<file path="config.mk">
export PLATFORM = ihp-sg13g2
export DESIGN_NAME = tt_um_micro_div
export DESIGN_NICKNAME = d
export VERILOG_FILES = /design/src/rtl/tt_micro_div_pkg.sv /design/src/rtl/tt_micro_div_core.sv /design/src/rtl/tt_um_micro_div.sv
export SDC_FILE = /design/constraint.sdc
export NUM_CORES = 1
export LEC_CHECK = 0
export BUFFER_PORTS_ARGS = -buffer_cell sg13g2_buf_4
export CAP_MARGIN = 20
export CORE_MARGIN = 18
export CORE_UTILIZATION = 61
export CTS_BUF_LIST = sg13g2_buf_2 sg13g2_buf_4 sg13g2_buf_8
export DETAILED_ROUTE_END_ITERATION = 10
export HOLD_SLACK_MARGIN = 0.03
export PLACE_DENSITY = 0.83
export SLEW_MARGIN = 0
export SYNTH_ARGS = -nofsm -noshare
export SYNTH_HDL_FRONTEND = slang
export SYNTH_SLANG_ARGS = --single-unit
</file>
<file path="constraint.sdc">
create_clock -name clk -period 1.7 [get_ports clk]
set_input_delay 0.17 -clock clk [delete_from_list [all_inputs] [get_ports clk]]
set_output_delay 0.17 -clock clk [all_outputs]
set_load 0.02 [all_outputs]
</file>
<file path="src/rtl/tt_micro_div_pkg.sv">
`default_nettype none
// +----------------------------------------------------------------------+
// | tt_micro_div_pkg : opcodes, readback selects, FSM state, iterations   |
// | rev 1.0                                                              |
// +----------------------------------------------------------------------+
package tt_micro_div_pkg;

  localparam logic [1:0] OP_NOP   = 2'b00;
  localparam logic [1:0] OP_LD_HI = 2'b01;
  localparam logic [1:0] OP_LD_LO = 2'b10;
  localparam logic [1:0] OP_START = 2'b11;

  localparam logic [1:0] SEL_QUOT     = 2'b00;
  localparam logic [1:0] SEL_STATUS   = 2'b01;
  localparam logic [1:0] SEL_DIVIDEND = 2'b10;
  localparam logic [1:0] SEL_DIVISOR  = 2'b11;

  // One quotient bit per BUSY clock, so iterations equal the dividend width.
  localparam int ITERATIONS = 8;
  localparam int CNT_W      = $clog2(ITERATIONS);

  typedef enum logic [1:0] {
    ST_IDLE = 2'd0,
    ST_BUSY = 2'd1,
    ST_DONE = 2'd2
  } state_t;

endpackage : tt_micro_div_pkg
`default_nettype wire

</file>
<file path="src/rtl/tt_micro_div_core.sv">
`default_nettype none
// +----------------------------------------------------------------------+
// | tt_micro_div_core : one combinational restoring-division step         |
// | rev 1.0                                                              |
// +----------------------------------------------------------------------+
module tt_micro_div_core
  import tt_micro_div_pkg::*;
(
  input  logic [3:0] part_rem,
  input  logic       dividend_bit,
  input  logic [3:0] divisor,
  output logic [3:0] next_rem,
  output logic       quot_bit
);

  logic [4:0] shifted;

  // part_rem < divisor always holds, so the shifted value fits in 5 bits and
  // any successful subtraction leaves a result that fits back in 4 bits.
  assign shifted  = {part_rem, dividend_bit};
  assign quot_bit = (shifted >= {1'b0, divisor});
  assign next_rem = quot_bit ? (shifted[3:0] - divisor) : shifted[3:0];

endmodule : tt_micro_div_core
`default_nettype wire

</file>
<file path="src/rtl/tt_um_micro_div.sv">
`default_nettype none
// +----------------------------------------------------------------------+
// | tt_um_micro_div : 8b/4b restoring divider tile, registered readback   |
// | optional checker: MICRO_DIV_SELFCHECK_EN                  rev 1.0    |
// +----------------------------------------------------------------------+
module tt_um_micro_div
  import tt_micro_div_pkg::*;
(
  input  logic       clk,
  input  logic       rst,
  input  logic [7:0] ui_in,
  output logic [7:0] uo_out
);

  logic [1:0] opcode;
  logic [1:0] sel;
  logic [3:0] payload;

  assign opcode  = ui_in[7:6];
  assign sel     = ui_in[5:4];
  assign payload = ui_in[3:0];

  state_t state;
  state_t state_next;

  logic [7:0]            dividend;
  logic [3:0]            divisor;
  logic [7:0]            quotient;
  logic [3:0]            remainder;
  logic                  done;
  logic                  div0;
  logic                  busy;
  logic                  chk_err;

  logic [3:0]            part_rem;
  logic [ITERATIONS-2:0] quot_work;
  logic [CNT_W-1:0]      iter;
  logic [CNT_W-1:0]      bit_idx;

  logic [3:0]            core_rem;
  logic                  core_qbit;
  logic [7:0]            quot_final;
  logic                  last_step;
  logic                  start_ok;
  logic [7:0]            readback;

  assign bit_idx    = CNT_W'(ITERATIONS - 1) - iter;
  assign last_step  = (state == ST_BUSY) && (iter == CNT_W'(ITERATIONS - 1));
  assign start_ok   = (state != ST_BUSY) && (opcode == OP_START);
  assign quot_final = {quot_work, core_qbit};

  tt_micro_div_core u_core (
    .part_rem     (part_rem),
    .dividend_bit (dividend[bit_idx]),
    .divisor      (divisor),
    .next_rem     (core_rem),
    .quot_bit     (core_qbit)
  );

  always_ff @(posedge clk) begin
    if (rst) state <= ST_IDLE;
    else     state <= state_next;
  end

  always_comb begin
    state_next = state;
    case (state)
      ST_IDLE, ST_DONE: begin
        if (opcode == OP_START)
          state_next = (payload != 4'h0) ? ST_BUSY : ST_DONE;
      end
      ST_BUSY: begin
        if (last_step) state_next = ST_DONE;
      end
      default: state_next = ST_IDLE;
    endcase
  end

  // Partial results live only in part_rem/quot_work; the visible result
  // registers change once, on the final BUSY edge.
  always_ff @(posedge clk) begin
    if (rst) begin
      dividend  <= 8'h00;
      divisor   <= 4'h0;
      quotient  <= 8'h00;
      remainder <= 4'h0;
      done      <= 1'b0;
      div0      <= 1'b0;
      busy      <= 1'b0;
      part_rem  <= 4'h0;
      quot_work <= '0;
      iter      <= '0;
    end else if (state == ST_BUSY) begin
      part_rem  <= core_rem;
      quot_work <= {quot_work[ITERATIONS-3:0], core_qbit};
      iter      <= iter + 1'b1;
      if (last_step) begin
        quotient  <= quot_final;
        remainder <= core_rem;
        done      <= 1'b1;
        busy      <= 1'b0;
      end
    end else begin
      case (opcode)
        OP_LD_HI: dividend[7:4] <= payload;
        OP_LD_LO: dividend[3:0] <= payload;
        OP_START: begin
          divisor <= payload;
          if (payload != 4'h0) begin
            busy      <= 1'b1;
            done      <= 1'b0;
            div0      <= 1'b0;
            part_rem  <= 4'h0;
            quot_work <= '0;
            iter      <= '0;
          end else begin
            quotient  <= 8'hFF;
            remainder <= 4'hF;
            div0      <= 1'b1;
            done      <= 1'b1;
            busy      <= 1'b0;
          end
        end
        default: ;
      endcase
    end
  end

`ifdef MICRO_DIV_SELFCHECK_EN
  logic [11:0] recon;
  logic        chk_bad;

  assign recon   = 12'(quot_final) * 12'(divisor) + 12'(core_rem);
  assign chk_bad = (recon != {4'h0, dividend}) || (core_rem >= divisor);

  always_ff @(posedge clk) begin
    if (rst)            chk_err <= 1'b0;
    else if (start_ok)  chk_err <= 1'b0;
    else if (last_step) chk_err <= chk_bad;
  end
`else
  assign chk_err = 1'b0;
`endif

  always_comb begin
    readback = 8'h00;
    case (sel)
      SEL_QUOT:     readback = quotient;
      SEL_STATUS:   readback = {remainder, chk_err, div0, busy, done};
      SEL_DIVIDEND: readback = dividend;
      default:      readback = {4'h0, divisor};
    endcase
  end

  always_ff @(posedge clk) begin
    if (rst) uo_out <= 8'h00;
    else     uo_out <= readback;
  end

endmodule : tt_um_micro_div
`default_nettype wire

</file>
==> impl_results.md, run 1 <==
- Status: completed
- Overall power: 2.399 mW
- Setup violators final: 0
- WL Metal4: 435 µm
- Reg-to-reg setup timing slack: 0.22 ns
- Least-Margin Pin Slew: 0.3071 ns
- CORE AREA: 7845 µm²
- Seq/Total Area, Yosys: 49.93%
- Sw Ratio: 17.13%
- Comb power frac: 9.7%
- Post-route clock period utilization: 87.08%
- Rel. slew slack: 87.75%
- Endpoint class of the critical path: flip-flop
- Reg power frac: 71.2%
- R2R Path Start: iter[0]
- Hold EP: quot_work[0]
- R2R Path End: remainder[1]
- Dpl hpwl: 6.769 mm
- # rows: 23
- Synthesized area: 5004 µm²
- Mapped Cells: 301
- Yosys top cell by area: dfrbpq_1
- Fin Setup TNS: 0 ns
- Worst-path maximum fanout: 6
- Drt pass-1 iters: 4
- Final WL: 8.648 mm
- P&R area growth vs syn: 15.19%
- Starting DRC count in detailed routing: 246
- Max-fanout violation count: 0
- #FFs+latches synth: 51
- Ant diodes: 0
- CP Data Required Time: 1.82 ns
- WL per Instance: 22.35 µm
- Slew Viols, Final: 0
- Remaining antenna violation count: 0
- P_int: 1.988 mW
- DIE HEIGHT: 126.6 µm
- Filler cells: 380
- CP Data Arrival Time: 1.60 ns
- Ranking of synthesized cells by area: dfrbpq_1 50%, mux2_1 6.9%, a21oi_1 4.9%
- Total gr overflow: 0
- Metal3 Routed Length: 3.517 mm
- CTS-repair resized insts: 0
- Root Buffer: buf_4
- WHS Path Cells: 2
- CTS clock-pin slew for the worst setup and hold paths: 0.05 ns
- Switching power: 0.4109 mW
- Final #Nets: 394
- Startpoint type of the worst setup path: flip-flop
- Clk pwr share: 19.1%
- Fmax: 675.5 MHz
- DIE WIDTH: 126.6 µm
- Setup Skew: 0.006272 ns
- Clock tree buffer depth: 2
- Initial antenna violation count: 0
- DIE AREA: 16020 µm²
- Largest net degree at the start of global routing: 9
- Worst hold path startpoint: rst
- Worst-Skew Late Latency: 0.24 ns
- CTS tree: done
- Share of layout cells above drive strength 1: 6.718%
- Port bufs: 17
- Final min period: 1.480 ns
- Hold Buf Count CTS: 0
- Cts bufs inserted: 9
- Via-to-Cell Ratio: 6.039
- Mean Syn Cell Area: 16.62 µm²
- Clk sinks: 51
- First-pass GRT wire length: 14.34 mm
- HP Class: primary input to flip-flop
- Unique cell type count in the Yosys netlist: 25
- Yosys warning count: 1
- Max Cap Violations: 0
- Postcts setup bufs: 0
- Power per Cell Area: 416.2 nW/µm²
- Final GP Congestion: 0.4383
- Final hold violations: 0
- Tapcells: 0
- GR Util All Layers: 8.096%
- Critical path type: flip-flop to flip-flop
- RSZ-0062 raised after global routing: no
- # IOs: 18
- Number of global-route vias before repair: 2308
- DRC: 0
- Metal2 Routed Length: 4.695 mm
- Initial Utilization: 63.78%
- CTS H-tree depth: 3
- Synth top area share: 49.93%
- R2R depth: 6
- Peak VDD IR: 2.815 mV
- Leakage: 153.0 nW
- Vias: 2337
[Yosys cell counts]
library cell	number
a21o_1	2
a21oi_1	27
a221oi_1	5
a22oi_1	10
and2_1	1
buf_1	11
buf_16	1
buf_2	3
dfrbpq_1	51
inv_1	14
mux2_1	19
mux4_1	4
nand2_1	30
nand2b_1	16
nand3_1	10
nand3b_1	3
nand4_1	4
nor2_1	27
nor2b_1	18
nor3_1	19
o21ai_1	18
or2_1	3
or3_1	2
or4_1	2
tiehi	1
[metal layers]
| layer | track usage, % | vias up | part of all wire (%) |
|---|---|---|---|
| Metal3 | 11.02 | 92 | 41 |
| Metal5 | 0 | - | 0 |
| Metal4 | 0 | 0 | 5.0 |
| Metal1 | - | 1210 | - |
| Metal2 | 22.90 | 1035 | 54 |
[how the worst max path moves through the flow]
| stage | to | depth (start not counted) | slack, ns | startpoint |
|---|---|---|---|---|
| 6_report | remainder[1] | 6 | 0.22 | iter[0] |
| 5_1_grt | remainder[1] | 6 | 0.13 | iter[0] |
| 4_1_cts | remainder[1] | 6 | 0.25 | iter[0] |
| 3_5_place_dp | remainder[1] | 6 | 0.26 | iter[0] |
| 3_3_place_gp | remainder[1] | 6 | 0.30 | iter[0] |
| 2_1_floorplan | remainder[2] | 8 | 0.39 | iter[0] |
[critical path, cell delays in order (launching register included)]
cell      delay (ns)
dfrbpq_1        0.26
mux2_1          0.20
mux4_1          0.26
o21ai_1         0.20
o21ai_1         0.21
mux2_1          0.17
nand2b_1        0.08
[sequential cells by signal (all words and copies together), names as in the netlist]
name       cells
iter           3
uo_out         8
part_rem       4
remainder      4
state          2
busy           1
quotient       8
div0           1
quot_work      7
done           1
divisor        4
dividend       8
[cell type report]
type | instances | area [µm²] | share of cell area, %
Sequential cell | 51 | 2498 | 43.34
Multi-Input combinational cell | 220 | 2270 | 39.38
Timing Repair Buffer | 37 | 391.9 | 6.799
Tie cell | 51 | 370.1 | 6.421
Clock buffer | 9 | 130.6 | 2.266
Inverter | 14 | 76.20 | 1.322
Clock inverter | 5 | 27.22 | 0.4721
[power groups by stage]
stage,logic [mW],clock network [mW],registers (mW)
final,0.234,0.458,1.71
after global routing,0.258,0.523,1.71
after CTS,0.229,0.472,1.71
after detailed placement,0.227,0,1.73
after floorplan,0.173,0,1.72
after global placement,0.223,0,1.73
[cells in the final DEF, fill, tap and decap left out, types with 19 or more instances in the layout]
cell	instances
nand2_1	30
a21oi_1	27
inv_1	19
buf_4	26
mux2_1	19
nor2_1	27
buf_1	20
tiehi	51
dfrbpq_1	51
nor3_1	19
[through the flow]
| stage | utilization, % | setup slack (ns) | instance area [µm²] | hold slack, ns | instances |
|---|---|---|---|---|---|
| 4_1_cts | 73.47 | 0.2457 | 5764 | 0.07114 | 387 |
| 3_5_place_dp | 71.46 | 0.2627 | 5607 | 0.2961 | 373 |
| 6_report | 73.47 | 0.2197 | 5764 | 0.07733 | 387 |
| 3_3_place_gp | 71.46 | 0.3039 | 5607 | 0.2818 | 373 |
| 2_1_floorplan | - | 0.3938 | 5367 | 0.2687 | 351 |
| 5_1_grt | 73.47 | 0.1344 | 5764 | 0.06102 | 387 |
[cells by family (layout without fill, tap and decap cells)]
kind of cell,Yosys count,in the layout,share of synthesized area [%]
AO/OA/AOI/OAI,62,62,12.28
buffers and inverters,29,65,4.569
flip-flops,51,51,49.93
multiplexers,23,23,9.935
other,1,51,0.1450
AND/OR/NAND/NOR,135,135,23.13
(Power assumes the default switching activity.)
==> inputs of run 2 (changes only) <==
--- a/config.mk
+++ b/config.mk
@@ -8,11 +8,11 @@
 export BUFFER_PORTS_ARGS = -buffer_cell sg13g2_buf_4
 export CAP_MARGIN = 20
 export CORE_MARGIN = 18
-export CORE_UTILIZATION = 61
+export CORE_UTILIZATION = 55
 export CTS_BUF_LIST = sg13g2_buf_2 sg13g2_buf_4 sg13g2_buf_8
 export DETAILED_ROUTE_END_ITERATION = 10
 export HOLD_SLACK_MARGIN = 0.03
-export PLACE_DENSITY = 0.83
+export PLACE_DENSITY = 0.79
 export SLEW_MARGIN = 0
 export SYNTH_ARGS = -nofsm -noshare
 export SYNTH_HDL_FRONTEND = slang
==> constraint.sdc (replaced) <==
create_clock -name clk -period 1.2 [get_ports clk]
set_input_delay 0.12 -clock clk [delete_from_list [all_inputs] [get_ports clk]]
set_output_delay 0.12 -clock clk [all_outputs]
set_load 0.02 [all_outputs]
==> impl_results.md, run 2 (same netlist as run 1, synthesis figures left out) <==
- Status: complete, but fails checks
- Layout Utilization: 71.23%
- Least-Margin Pin Slew: 0.2313 ns
- WL per Instance: 21.77 µm
- Max-fanout violation count: 0
- HP Class: primary input to flip-flop
- Initial antenna violation count: 0
- Post-route setup slack: -0.2281 ns
- Final #Nets: 435
- Post-route cell area: 6142 µm²
- Power per Cell Area: 564.3 nW/µm²
- Drt pass-1 iters: 4
- Endpoint class of the critical path: flip-flop
- Worst-Skew Late Latency: 0.24 ns
- Initial Utilization: 58.04%
- Setup Skew: 0.007179 ns
- CP Data Arrival Time: 1.55 ns
- WL Metal4: 313 µm
- FF/Latch Area: 2502 µm²
- Clk sinks: 51
- Final GP Congestion: 0.4684
- Max Cap Violations: 0
- Largest registers: dividend: 8 flops, quotient: 8 flops, uo_out: 8 flops
- Setup violators final: 17
- First-pass GRT wire length: 15.02 mm
- Peak VDD IR: 5.238 mV
- CTS H-tree depth: 3
- Ant diodes: 0
- Filler cells: 402
- P&R area growth vs syn: 22.73%
- Reg-to-reg setup timing slack: -0.23 ns
- RSZ-0062 raised after global routing: yes
- Commonest cells after routing, fill and taps aside: 51 x tiehi, 50 x buf_1, 49 x dfrbpq_1
- Fin Setup TNS: -2.230 ns
- Starting DRC count in detailed routing: 215
- Number of global-route vias before repair: 2459
- Port bufs: 17
- Multi-input logic area: 2306 µm²
- Post-route clock period utilization: 119.0%
- DIE HEIGHT: 131.4 µm
- Largest net degree at the start of global routing: 9
- Final hold violations: 0
- Worst-path maximum fanout: 5
- Remaining antenna violation count: 0
- Tapcells: 0
- Total gr overflow: 0
- Final WL: 9.316 mm
- Metal2 Routed Length: 5.018 mm
- CTS clock-pin slew for the worst setup and hold paths: 0.05 ns
- Critical path type: flip-flop to flip-flop
- Leakage: 187.1 nW
- Fmax: 700.3 MHz
- GR Util All Layers: 7.762%
- Startpoint type of the worst setup path: flip-flop
- Most common cell after layout, fill and taps aside: tiehi
- DRC: 0
- Clock tree buffer depth: 2
- Metal3 Routed Length: 3.985 mm
- Share of layout cells above drive strength 1: 10.51%
- DIE AREA: 17260 µm²
- Vias: 2498
- DIE WIDTH: 131.4 µm
- Rel. slew slack: 90.78%
- # rows: 24
- Dpl hpwl: 7.286 mm
- Via-to-Cell Ratio: 5.836
- CP Data Required Time: 1.32 ns
- # IOs: 18
- Final min period: 1.428 ns
- Failing checks: negative setup slack
- CORE AREA: 8622 µm²
- Cts bufs inserted: 9
- Post-DP Area: 5844 µm²
- Slew Viols, Final: 0
- CTS tree: done
- Root Buffer: buf_4
[run 2: cell types whose count changed in the layout (fill, tap and decap cells not counted), moves of 2 or more]
| cell | change |
|---|---|
| nor3_1 | -3 |
| dfrbpq_2 | +2 |
| buf_2 | +9 |
| buf_1 | +30 |
| nand2b_2 | +2 |
| nand2b_1 | -2 |
| nor3_2 | +3 |
| dfrbpq_1 | -2 |
[run 2: layout make-up]
type	count	share of cell area [%]
tie cells	51	6.027
clock inverters	5	0.4431
clock buffers	9	2.127
repair buffers	78	11.88
inverters	14	1.241
multi-input cells	220	37.55
flip-flops and latches	51	40.74
[run 2: path summary, 6_finish.rpt]
path             from           to  cells after the start
min          ui_in[2]   divisor[2]                      3
min reg2reg      div0         div0                      2
max           iter[0]  part_rem[1]                      9
max reg2reg   iter[0]  part_rem[1]                      9
[run 2: routing by layer]
layer   vias up  GRT usage (%)  share of wire (%)
Metal3       78          11.78                 43
Metal4        0              0                3.4
Metal5        -              0                  0
Metal2     1122          20.37                 54
Metal1     1298              -                  -
[run 2: critical path: stages, from the launching register on]
cell and delay (ns):
dfrbpq_2 0.23, mux2_1 0.18, mux4_1 0.23, buf_1 0.09, o21ai_1 0.09, buf_2 0.12
o21ai_1 0.11, buf_2 0.13, nand2b_1 0.09, nand3_1 0.05
[run 2: timing repair]
action,CTS,global route
endpoints found under the setup margin,11,28
setup buffers,5,6
cloned,0,0
hold buffers,0,0
pin swaps,8,12
gates resized for setup,4,11
[run 2: power breakdown]
part / total, mW / switching, mW / internal (mW)
clock network: 0.662 / 0.373 / 0.289
logic: 0.392 / 0.206 / 0.186
registers: 2.41 / 0.0329 / 2.38
[run 2: stage by stage]
step                hold WS, ns  worst slack, ns  instances  total power, mW
global placement         0.2843         -0.07153        404            2.793
detailed placement       0.2926          -0.1671        404            2.803
floorplan                0.2258         -0.09667        351            2.688
finish                  0.07097          -0.2281        428            3.466
CTS                     0.06190          -0.1604        423            3.458
global route            0.04855          -0.3170        428            3.584
==> inputs of run 3 (changes only) <==
--- a/config.mk
+++ b/config.mk
@@ -5,11 +5,13 @@
 export SDC_FILE = /design/constraint.sdc
 export NUM_CORES = 1
 export LEC_CHECK = 0
+export ABC_AREA = 1
 export BUFFER_PORTS_ARGS = -buffer_cell sg13g2_buf_4
 export CAP_MARGIN = 20
 export CORE_MARGIN = 18
 export CORE_UTILIZATION = 55
 export CTS_BUF_LIST = sg13g2_buf_2 sg13g2_buf_4 sg13g2_buf_8
+export CTS_CLUSTER_SIZE = 6
 export DETAILED_ROUTE_END_ITERATION = 10
 export HOLD_SLACK_MARGIN = 0.03
 export PLACE_DENSITY = 0.79
==> impl_results.md, run 3 <==
- CTS tree: done
- Commonest cells after routing, fill and taps aside: 51 x tiehi, 51 x buf_1, 49 x dfrbpq_1
- Synth top area share: 55.46%
- Max-fanout violation count: 0
- # rows: 23
- Crit-path slowest cell: dfrbpq_2
- Final #Nets: 419
- Final min period: 1.412 ns
- Vias: 2303
- Final WL: 8.513 mm
- GR Util All Layers: 7.713%
- Setup Skew: 0.008993 ns
- Critical path type: flip-flop to flip-flop
- Via-to-Cell Ratio: 5.563
- HP Class: primary input to flip-flop
- Leakage: 160.4 nW
- Worst path top cell family by delay: simple AND/OR/NAND/NOR gates
- Crit-path cells: inv_8, nand3_1, nor2b_1, nand2_1, nand2_2, nand2_2, nand2_2, nand2_2, nand2_2, nand2_2, nand2_2, nand2_2, nor2_2, nand2_1, o21ai_1, nor2_1, nor2_1
- Hold Worst Slack: 0.06452 ns
- Layout Utilization: 72.66%
- Least-Margin Pin Slew: 0.3323 ns
- Number of global-route vias before repair: 2230
- DIE WIDTH: 126.5 µm
- #FFs+latches synth: 51
- RSZ-0062 raised after global routing: yes
- Post-synth top cells: 51 x dfrbpq_1, 37 x o21ai_1, 32 x inv_1, 29 x nand2_1, 29 x nor2_1
- Yosys warning count: 1
- Metal3 Resource Use GR: 11.53%
- DIE HEIGHT: 126.5 µm
- Tapcells: 0
- Share of layout cells above drive strength 1: 14.25%
- Root Buffer: buf_4
- Metal4 Use GR: 0%
- Unique cell type count in the Yosys netlist: 24
- DIE AREA: 16000 µm²
- Dpl hpwl: 6.432 mm
- Port bufs: 17
- Rel. slew slack: 86.75%
- Post-route setup slack: -0.2117 ns
- Clk sinks: 51
- Most Used Layer, Global Route: Metal2
- Endpoint class of the critical path: flip-flop
- CP Buf/Inv Count: 1
- Final hold violations: 0
- Slew Viols, Final: 0
- Mapped Cells: 279
- Setup WS pre-CTS: -0.1545 ns
- Worst-Skew Late Latency: 0.23 ns
- DRC: 0
- Finished Layout Cells: 414
- Initial antenna violation count: 0
- Crit path top cell by count: nand2_2
- CP Data Required Time: 1.31 ns
- Seq/Total Area, Yosys: 55.46%
- P&R area growth vs syn: 26.54%
- Drt pass-1 iters: 4
- First-pass GRT wire length: 13.56 mm
- Max Cap Violations: 0
- Cts bufs inserted: 9
- Total placed cells including tap cells: 379
- Yosys top cell by area: dfrbpq_1
- CTS clock-pin slew for the worst setup and hold paths: 0.06 ns
- Post-route clock period utilization: 117.6%
- # IOs: 18
- Total gr overflow: 0
- Status: complete, but fails checks
- Ant diodes: 0
- Starting DRC count in detailed routing: 221
- Max stage delay on crit path: 0.26 ns
- Metal2 usage: 20.42%
- Initial Utilization: 57.42%
- Failing checks: negative setup slack
- CORE AREA: 7845 µm²
- Startpoint type of the worst setup path: flip-flop
- Power per Cell Area: 624.2 nW/µm²
- Mean Syn Cell Area: 16.15 µm²
- Ys flop type: dfrbpq_1
- Synthesized area: 4505 µm²
- Clock tree buffer depth: 2
- Ranking of synthesized cells by area: dfrbpq_1 55%, o21ai_1 7.5%, a21oi_1 5.6%
- Largest registers: dividend: 8 flops, quotient: 8 flops, uo_out: 8 flops
- Worst-path maximum fanout: 8
- CP Data Arrival Time: 1.53 ns
- Largest net degree at the start of global routing: 9
- Remaining antenna violation count: 0
- Top-count cell post-synth: dfrbpq_1
- Fmax: 708.4 MHz
- Setup violators final: 10
- WL per Instance: 20.56 µm
- Final GP Congestion: 0.4355
- Peak VDD IR: 5.367 mV
- CTS H-tree depth: 3
- Fin Setup TNS: -1.565 ns
## run 3: cell count changes after synthesis, moves of 6 or more
cell / change
inv_1: +18
mux2_1: -19
nand2_2: +10
nand2b_1: -16
nor2b_1: -14
nor3_1: -12
o21ai_1: +19
xnor2_1: +6
## run 3: area by class of cell
| cell class | instances | area, µm² |
|---|---|---|
| repair buffers | 78 | 740.3 |
| tie cells | 51 | 370.1 |
| fillers | 375 | 2145 |
| flip-flops and latches | 51 | 2502 |
| clock inverters | 5 | 27.22 |
| multi-input cells | 183 | 1700 |
| inverters | 35 | 212.3 |
| clock buffers | 11 | 148.8 |
## run 3: path summary, 6_finish.rpt
path | slack (ns) | cells after the start | start | to
setup / recovery | -0.21 | 17 | iter[0] | remainder[3]
hold / removal | 0.06 | 3 | ui_in[0] | divisor[0]
setup reg to reg | -0.21 | 17 | iter[0] | remainder[3]
hold reg to reg | 0.30 | 2 | quotient[6] | quotient[6]
## run 3: layer usage
| metal | vias to the layer above | wire length (µm) |
|---|---|---|
| Metal1 | 1193 | - |
| Metal2 | 1022 | 4315 |
| Metal3 | 85 | 3703 |
| Metal4 | 3 | 466 |
| Metal5 | - | 27 |
## run 3: worst reg2reg max path, stage by stage (launching register included)
cell and delay (ns):
dfrbpq_2 0.26, inv_8 0.04, nand3_1 0.04, nor2b_1 0.10, nand2_1 0.07, nand2_2 0.04
nand2_2 0.05, nand2_2 0.04, nand2_2 0.06, nand2_2 0.04, nand2_2 0.05, nand2_2 0.03
nand2_2 0.09, nor2_2 0.11, nand2_1 0.07, o21ai_1 0.09, nor2_1 0.09, nor2_1 0.05
## run 3: power breakdown
group | switching, mW | total, mW | internal, mW
Sequential | 0.0414 | 2.46 | 2.42
Combinational | 0.235 | 0.396 | 0.161
Clock | 0.380 | 0.701 | 0.321
Total | 0.656 | 3.56 | 2.90
## run 3: cell families after synthesis
group                     Yosys count  share of synthesized area [%]
and+or+nand+nor                    95                          17.80
AOI/OAI and AO/OA                  82                          17.75
DFF                                51                          55.46
buffers and inverters              44                          6.887
xor gates and xnor gates            6                          1.933
other                               1                         0.1611
## run 3: through the flow
step                total power [mW]  instance area (µm²)
floorplan                      2.711                 4870
global placement               2.830                 5342
detailed placement             2.842                 5342
CTS                            3.552                 5625
global route                   3.687                 5701
finish                         3.558                 5701
## run 3: timing repair
action,4_1_cts,5_1_grt
endpoints found under the setup margin,13,29
gates resized for setup,2,5
hold buffers,0,1
endpoints found under the hold margin,0,4
setup buffers,20,5
gates cloned,0,0
pin swaps,8,3
